[src/rtl/lane_sweep_controller.sv]
// Lane sweep sequencer for a 5x5 lane-wise state array: one READ/WRITE pair per lane,
// 25 lanes per round, ROUNDS rounds per start, with permuted (i, j) coordinates.
module lane_sweep_controller #(
  parameter int ROUNDS  = 24,
  parameter int ROUND_W = 5
) (
  input  logic               clk,
  input  logic               rst_n,
  input  logic               start,
  input  logic               hold,
  output logic               busy,
  output logic               done,
  output logic               rd_en,
  output logic               wr_en,
  output logic [4:0]         lane_num,
  output logic [2:0]         i,
  output logic [2:0]         j,
  output logic [ROUND_W-1:0] round,
  output logic               last_lane,
  output logic [1:0]         dbg_state
);

  // Handshake: start is a request sampled only in IDLE (no ready; ignored elsewhere).
  // hold is a stall: while high in READ/WRITE the state and counters stay put and the
  // strobe of the current cycle is suppressed; the pair completes once hold drops.

  typedef enum logic [1:0] {
    S_IDLE  = 2'd0,
    S_READ  = 2'd1,
    S_WRITE = 2'd2,
    S_DONE  = 2'd3
  } state_t;

  localparam logic [ROUND_W-1:0] LAST_ROUND = ROUND_W'(ROUNDS - 1);
  localparam logic [4:0]         LAST_LANE  = 5'd24;

  state_t     state;
  logic [2:0] x;
  logic [2:0] y;
  logic [2:0] x_nxt;
  logic [2:0] y_nxt;
  logic       rd_q;
  logic       wr_q;

  // Coordinate permutation (v + 3) mod 5 without a divider.
  function automatic logic [2:0] map3(input logic [2:0] v);
    return (v >= 3'd2) ? (v - 3'd2) : (v + 3'd3);
  endfunction

  always_comb begin
    x_nxt = x;
    y_nxt = y;
    if (x == 3'd4) begin
      x_nxt = 3'd0;
      y_nxt = (y == 3'd4) ? 3'd0 : (y + 3'd1);
    end else begin
      x_nxt = x + 3'd1;
    end
  end

  always_ff @(posedge clk or negedge rst_n) begin
    if (!rst_n) begin
      state     <= S_IDLE;
      lane_num  <= 5'd0;
      round     <= '0;
      x         <= 3'd0;
      y         <= 3'd0;
      i         <= 3'd0;
      j         <= 3'd0;
      busy      <= 1'b0;
      done      <= 1'b0;
      rd_q      <= 1'b0;
      wr_q      <= 1'b0;
      last_lane <= 1'b0;
    end else begin
      case (state)
        S_IDLE: begin
          done <= 1'b0;
          if (start) begin
            state     <= S_READ;
            lane_num  <= 5'd0;
            round     <= '0;
            x         <= 3'd0;
            y         <= 3'd0;
            i         <= map3(3'd0);
            j         <= map3(3'd0);
            busy      <= 1'b1;
            rd_q      <= 1'b1;
            wr_q      <= 1'b0;
            last_lane <= 1'b0;
          end
        end

        S_READ: begin
          if (!hold) begin
            state <= S_WRITE;
            rd_q  <= 1'b0;
            wr_q  <= 1'b1;
          end
        end

        S_WRITE: begin
          if (!hold) begin
            if (lane_num != LAST_LANE) begin
              state     <= S_READ;
              lane_num  <= lane_num + 5'd1;
              x         <= x_nxt;
              y         <= y_nxt;
              i         <= map3(x_nxt);
              j         <= map3(y_nxt);
              last_lane <= (lane_num == LAST_LANE - 5'd1);
              rd_q      <= 1'b1;
              wr_q      <= 1'b0;
            end else if (round != LAST_ROUND) begin
              // Round boundary: restart the lane walk and both coordinate counters.
              state     <= S_READ;
              lane_num  <= 5'd0;
              round     <= round + ROUND_W'(1);
              x         <= 3'd0;
              y         <= 3'd0;
              i         <= map3(3'd0);
              j         <= map3(3'd0);
              last_lane <= 1'b0;
              rd_q      <= 1'b1;
              wr_q      <= 1'b0;
            end else begin
              // Final lane of final round; round is left at ROUNDS-1 for observation.
              state     <= S_DONE;
              lane_num  <= 5'd0;
              x         <= 3'd0;
              y         <= 3'd0;
              i         <= 3'd0;
              j         <= 3'd0;
              last_lane <= 1'b0;
              busy      <= 1'b0;
              done      <= 1'b1;
              rd_q      <= 1'b0;
              wr_q      <= 1'b0;
            end
          end
        end

        S_DONE: begin
          state <= S_IDLE;
          done  <= 1'b0;
        end

        default: begin
          state <= S_IDLE;
        end
      endcase
    end
  end

  // Strobes are the registered phase flags gated by hold within the same cycle.
  assign rd_en     = rd_q & ~hold;
  assign wr_en     = wr_q & ~hold;
  assign dbg_state = state;

endmodule

[config.mk]
export PLATFORM = ihp-sg13g2
export DESIGN_NAME = lane_sweep_controller
export DESIGN_NICKNAME = d
export VERILOG_FILES = /design/src/rtl/lane_sweep_controller.sv
export SDC_FILE = /design/constraint.sdc
export NUM_CORES = 1
export LEC_CHECK = 0
export BUFFER_PORTS_ARGS = -buffer_cell sg13g2_buf_2
export CORE_MARGIN = 22
export CORE_UTILIZATION = 52
export DETAILED_ROUTE_END_ITERATION = 10
export GPL_ROUTABILITY_DRIVEN = 1
export PLACE_DENSITY = 0.74
export SYNTH_ARGS = -nofsm -noshare
export SYNTH_HDL_FRONTEND = slang
export SYNTH_SLANG_ARGS = --single-unit
[constraint.sdc]
create_clock -name clk -period 1.2 [get_ports clk]
set_input_delay 0.24 -clock clk [delete_from_list [all_inputs] [get_ports clk]]
set_output_delay 0.24 -clock clk [all_outputs]
set_load 0.005 [all_outputs]
==> run summary, run 1 <==
Critical path, cell by cell = nor2_2 -> nand4_1 -> a221oi_1 -> buf_2 -> nand3_1 -> a21oi_1
Area contributors post-synth = dfrbpq_1 (49%), o21ai_1 (5.6%), a21oi_1 (5.3%)
Remaining DRCs = 0
Layout area overhead = 17.9%
Routed len/inst = 22.8 um
Synth Flop Type = dfrbpq_1
Data required, critical path = 1290 ps
Setup-failing EPs final = 0
Share of cells above drive strength 1 = 18.4%
Maxcap violations = 0
GP Congestion = 0.498
CTS Buffer Depth = 2
Total gr overflow = 0
CTS Sinks = 29
Initial core utilization = 54.2%
Port-buffer cells = 26
Top-area cell type share of the netlist area = 49.1%
Worst-margin pin slew = 236 ps
Clk root buf = buf_4
Tcrit/Tclk final = 95.4%
Worst Hold Class = in2reg
Slowest stage delay, CP = 230 ps
Pwr dens = 884 nW/um^2
Startpoint types = register
Cell taking the most area after synthesis = dfrbpq_1
WL final = 5.58 mm
CTS tree = done
Worst Hold Depth = 3
Setup_tns = 0 ps
Final Max Tran Viols = 0
Synth Register Bits = 29
Pins over their fanout limit = 0
Metal2 Wirelength = 3.02 mm
Status = complete, no violations
Clk slew on worst S/H paths = 40 ps
Pin count of the biggest net entering global routing = 9
Rows = 19
Slowest library cell on the worst path = a221oi_1
Filler cell count = 299
Warnings from Yosys = 1
Crit Path Max Fanout = 8
Fin area = 3410 um^2
First-pass GRT wire length = 9.11 mm
Tmin final = 1140 ps
Placement Cell Area = 3250 um^2
Vias in the first global route = 1,542
Core Box Area = 5340 um^2
Detailed-route via count = 1,524
Syn Nets = 193
Chip Height = 119 um
Metal3 wire length = 2.41 mm
Max Fclk = 874 MHz
Reg2Reg Depth = 6
CTS Buf Count = 9
Pleak = 0.134 uW
Final net count = 248
Metal4 wire len = 151 um
Antenna-violating nets left = 0
Inserted Diodes = 0
Initial antenna violation count = 0
Register area share after synthesis = 49.1%
Die ar. = 14,100 um^2
Commonest non-fill, non-tap cells in the layout = buf_2 (30), dfrbpq_1 (25), buf_1 (25)
DP HPWL = 4.42 mm
Well tap count = 0
Die width = 119 um
Yosys cell types = 28
Crit. End Element = register
Slew margin rel. = 90.6%
Syn_area_per_cell = 15.3 um^2
Clock skew = 5.87 ps
Crit Path Class = reg2reg
Hold buffers post-CTS = 0
Drt first pass iters = 4
Worst-Skew Late Latency = 220 ps
# H-tree levels = 3
Number of DRC markers in iteration 0 = 92
Worst Path Arrival = 1230 ps
GRT Total Usage = 5.82%
Most common cell after layout, fill and taps aside = buf_2
RSZ-0062 raised after global routing = true
Synth Cell Area = 2900 um^2
Cell count after synthesis = 189
Hold Fails Final Rpt = 0
VDD IR max = 9.04 mV
IO Pins = 27
Vias/cell = 6.22
Finished Core Util = 63.9%
area by class of cell:
cell class                 instances  area [um^2]  share of cell area [%]
timing repair buffer              55          454                    13.3
clock inverter                     3         16.3                   0.478
multi-input combinational        138         1320                    38.8
sequential                        29         1430                    41.8
inverter                          11         61.7                    1.81
clock buffer                       9          131                    3.83
Yosys cell counts, types with 4 or more instances:
master     n
a21oi_1   17
a21o_1    12
and2_1     6
dfrbpq_1  29
nand3_1   12
o21ai_1   18
nand2b_1   4
nor2b_1    6
nor3_1     5
buf_1      7
nor2_1    18
inv_1     11
nand2_1   15
path summary, 6_finish.rpt:
path                                  start            to  slack (ps)
max in group asynchronous             rst_n          rd_q         630
worst min-delay path                  start  dbg_state[0]         220
worst min register to register         j[2]          j[2]         290
min in group asynchronous             rst_n          x[0]         260
worst max register to register  lane_num[1]      round[2]          60
worst max-delay path            lane_num[1]      round[2]          60
stage by stage:
| stage | std cells | hold slack, ps | total power (uW) | setup WS [ps] |
|---|---|---|---|---|
| floorplan | 189 | 270 | 2170 | 79.7 |
| global placement | 232 | 284 | 2490 | 38.6 |
| detailed placement | 232 | 282 | 2510 | -20.6 |
| CTS | 244 | 207 | 3020 | 7.08 |
| global route | 245 | 205 | 3190 | -20.3 |
| finish | 245 | 217 | 3020 | 55.5 |
what timing repair did:
item | CTS | global route
endpoints found under the setup margin | 0 | 11
setup buffers | 0 | 1
gates resized for setup | 0 | 5
where the power goes:
| group | total, uW | internal, uW | switching (uW) |
|---|---|---|---|
| Sequential | 1690 | 1590 | 93.6 |
| Combinational | 817 | 360 | 457 |
| Clock | 512 | 281 | 231 |
state kept, by name, indices dropped and copies added (netlist names), 2 cells and up:
register / count
lane_num: 5
round: 5
i: 3
j: 3
x: 3
y: 3
dbg_state: 2
cells by family (layout without fill, tap and decap cells):
group | count (synthesis) | after routing | synth area share [%]
xor gates and xnor gates | 4 | 4 | 2.01
buffers and inverters | 22 | 78 | 5.26
and+or+nand+nor | 81 | 81 | 24.7
muxes | 1 | 1 | 0.627
AOI/OAI and AO/OA | 52 | 52 | 18.4
DFF | 29 | 29 | 49.1
critical path: cells and delay by family, from the launching register on:
family / cells / cell delay [ps]
AND/OR/NAND/NOR: 3 / 320
buffers and inverters: 1 / 180
flip-flops: 1 / 190
AO/OA/AOI/OAI: 2 / 330
routing by layer:
metal / vias up / track usage [%] / part of all wire (%)
Metal3: 37 / 8.74 / 43
Metal1: 788 / - / -
Metal4: 0 / 0 / 2.7
Metal2: 699 / 15.4 / 54
Metal5: - / 0 / 0
Power figures use the tool's default switching activity.
==> run 2, diff against run 1 <==
--- a/config.mk
+++ b/config.mk
@@ -7,10 +7,10 @@
 export LEC_CHECK = 0
 export BUFFER_PORTS_ARGS = -buffer_cell sg13g2_buf_2
 export CORE_MARGIN = 22
-export CORE_UTILIZATION = 52
+export CORE_UTILIZATION = 50
 export DETAILED_ROUTE_END_ITERATION = 10
 export GPL_ROUTABILITY_DRIVEN = 1
-export PLACE_DENSITY = 0.74
+export PLACE_DENSITY = 0.72
 export SYNTH_ARGS = -nofsm -noshare
 export SYNTH_HDL_FRONTEND = slang
 export SYNTH_SLANG_ARGS = --single-unit
==> run summary, run 2 (synthesized netlist as in run 1, its figures left out) <==
GRT Total Usage = 5.72% (-0.095 points)
Worst-Skew Late Latency = 220 ps (about the same)
Worst Path Arrival = 1230 ps (about the same)
Pwr dens = 890 nW/um^2 (+0.75%)
Multi-input logic area = 1330 um^2 (+0.27%)
Most common cell after layout, fill and taps aside = buf_2
Worst-margin pin slew = 248 ps (+12.2 ps)
# H-tree levels = 3 (unchanged)
Hold buffers post-CTS = 0 (unchanged)
Antenna-violating nets left = 0 (unchanged)
Total Power = 3030 uW (+0.48%)
CTS Buffer Depth = 2 (unchanged)
Setup-failing EPs final = 0 (unchanged)
Crit Path Max Fanout = 5 (-3)
Slew margin rel. = 90.1% (-0.49 points)
Post-Layout Cell Count = 244 (-0.41%)
Status = complete, no violations
Share of cells above drive strength 1 = 17.6% (-0.74 points)
Rows = 19 (unchanged)
Maxcap violations = 0 (unchanged)
PnR worst setup slack = 49.7 ps (-5.80 ps)
Number of DRC markers in iteration 0 = 91 (-1.1%)
Crit Path Class = reg2reg
Remaining DRCs = 0 (unchanged)
Tcrit/Tclk final = 95.9% (+0.48 points)
Max Fclk = 869 MHz (-0.50%)
Clk root buf = buf_4
Pleak = 0.142 uW (+6.0%)
Routed len/inst = 23.5 um (+3.1%)
Final Max Tran Viols = 0 (unchanged)
Placed cells = 230 (-0.86%)
Pin count of the biggest net entering global routing = 9 (unchanged)
Pins over their fanout limit = 0 (unchanged)
Well tap count = 0 (unchanged)
Initial core utilization = 53.2% (-1.0 points)
Commonest non-fill, non-tap cells in the layout = buf_2 (31), dfrbpq_1 (28), buf_1 (23)
CTS Buf Count = 9 (unchanged)
WHS = 207 ps (-9.93 ps)
Hold Fails Final Rpt = 0 (unchanged)
RSZ-0062 raised after global routing = true
GR Util Metal4 = 0% (unchanged)
Critical path, cell by cell = and2_1 -> buf_1 -> nor3_1 -> buf_1 -> a21oi_1 -> o21ai_1
Slowest stage delay, CP = 230 ps (about the same)
Die ar. = 14,400 um^2 (+2.5%)
Worst Hold Class = in2reg
Data required, critical path = 1280 ps (about the same)
Detailed-route via count = 1,463 (-4.0%)
WL final = 5.73 mm (+2.7%)
Core Box Area = 5450 um^2 (+1.9%)
Initial antenna violation count = 0 (unchanged)
Final net count = 247 (-0.40%)
GR peak layer = Metal2
Pre-CTS setup slack = -14.9 ps (+5.66 ps)
DP HPWL = 4.47 mm (+1.2%)
Clock skew = 7.51 ps (+1.63 ps)
Chip Height = 120 um (+1.2%)
Crit. End Element = register
Startpoint types = register
Inserted Diodes = 0 (unchanged)
Layout area overhead = 17.5%
Drt first pass iters = 4 (unchanged)
First-pass GRT wire length = 9.04 mm (-0.79%)
GP Congestion = 0.488 (-2.0%)
IO Pins = 27 (unchanged)
Port-buffer cells = 26 (unchanged)
Metal3 usage = 8.64% (-0.099 points)
Clk slew on worst S/H paths = 40 ps (about the same)
Slowest library cell on the worst path = nor3_1
Routing usage on Metal2 = 15.1% (-0.34 points)
FF+latch area = 1420 um^2 (-0.38%)
CTS Sinks = 29 (unchanged)
Bufs and invs on worst path = 2 (+1)
Total gr overflow = 0 (unchanged)
Tmin final = 1150 ps (+5.80 ps)
VDD IR max = 6.08 mV (-33%)
Vias in the first global route = 1,511 (-2.0%)
Vias/cell = 6.00 (-3.6%)
Filler cell count = 300 (+0.33%)
Crit path top cell by count = buf_1
Die width = 120 um (+1.2%)
Biggest regs = lane_num x5, round x5
CTS tree = done
Crit path max-delay family = simple AND/OR/NAND/NOR gates
==> run 2: changes by cell type in the layout (fill, tap and decap cells not counted), sizes merged <==
cell and change:
buf -1
==> run 2: final cells by class <==
| type | instances | share of cell area (%) |
|---|---|---|
| clock buffer | 9 | 3.84 |
| clock inverter | 3 | 0.480 |
| inverter | 11 | 1.76 |
| multi-input combinational | 138 | 39.0 |
| sequential | 29 | 41.8 |
| timing repair buffer | 54 | 13.2 |
==> run 2: final timing paths <==
check	start	endpoint	slack, ps	depth (start not counted)
min in group asynchronous	rst_n	lane_num[1]	270	1
setup reg to reg	dbg_state[1]	x[2]	50	6
setup / recovery	dbg_state[1]	x[2]	50	6
hold / removal	start	dbg_state[0]	210	3
max in group asynchronous	rst_n	round[0]	640	2
hold reg to reg	j[2]	j[2]	290	2
==> run 2: per-stage QoR <==
| stage | utilization [%] | cell area [um^2] | setup TNS (ps) |
|---|---|---|---|
| 5_1_grt | 62.5 | 3400 | -23.8 |
| 6_report | 62.5 | 3400 | 0 |
| 3_5_place_dp | 59.3 | 3230 | -30.8 |
| 2_1_floorplan | - | 2900 | 0 |
| 3_3_place_gp | 59.3 | 3230 | -31.4 |
| 4_1_cts | 62.1 | 3380 | 0 |
==> run 2: metal layers <==
| layer | routed length [um] | up-vias | share of wire, % |
|---|---|---|---|
| Metal4 | 122 | 0 | 2.1 |
| Metal1 | - | 786 | - |
| Metal3 | 2450 | 34 | 43 |
| Metal2 | 3160 | 643 | 55 |
| Metal5 | 0 | - | 0 |
==> run 2: worst reg2reg max path, stage by stage (launching register included) <==
cell      delay (ps)
dfrbpq_1         210
and2_1            90
buf_1             90
nor3_1           230
buf_1            200
a21oi_1          100
o21ai_1          100
==> run 2: power breakdown <==
part           switching, uW  internal [uW]  total, uW
logic                    481            359        840
clock network            239            281        521
registers               84.8           1590       1670
total                    805           2230       3030
==> run 2: repair_timing <==
| action | in CTS | in global routing |
|---|---|---|
| setup buffers | 0 | 2 |
| hold endpoints to repair | 0 | 0 |
| pin swaps | 0 | 3 |
| gates resized for setup | 1 | 4 |
| endpoints found under the setup margin | 1 | 8 |
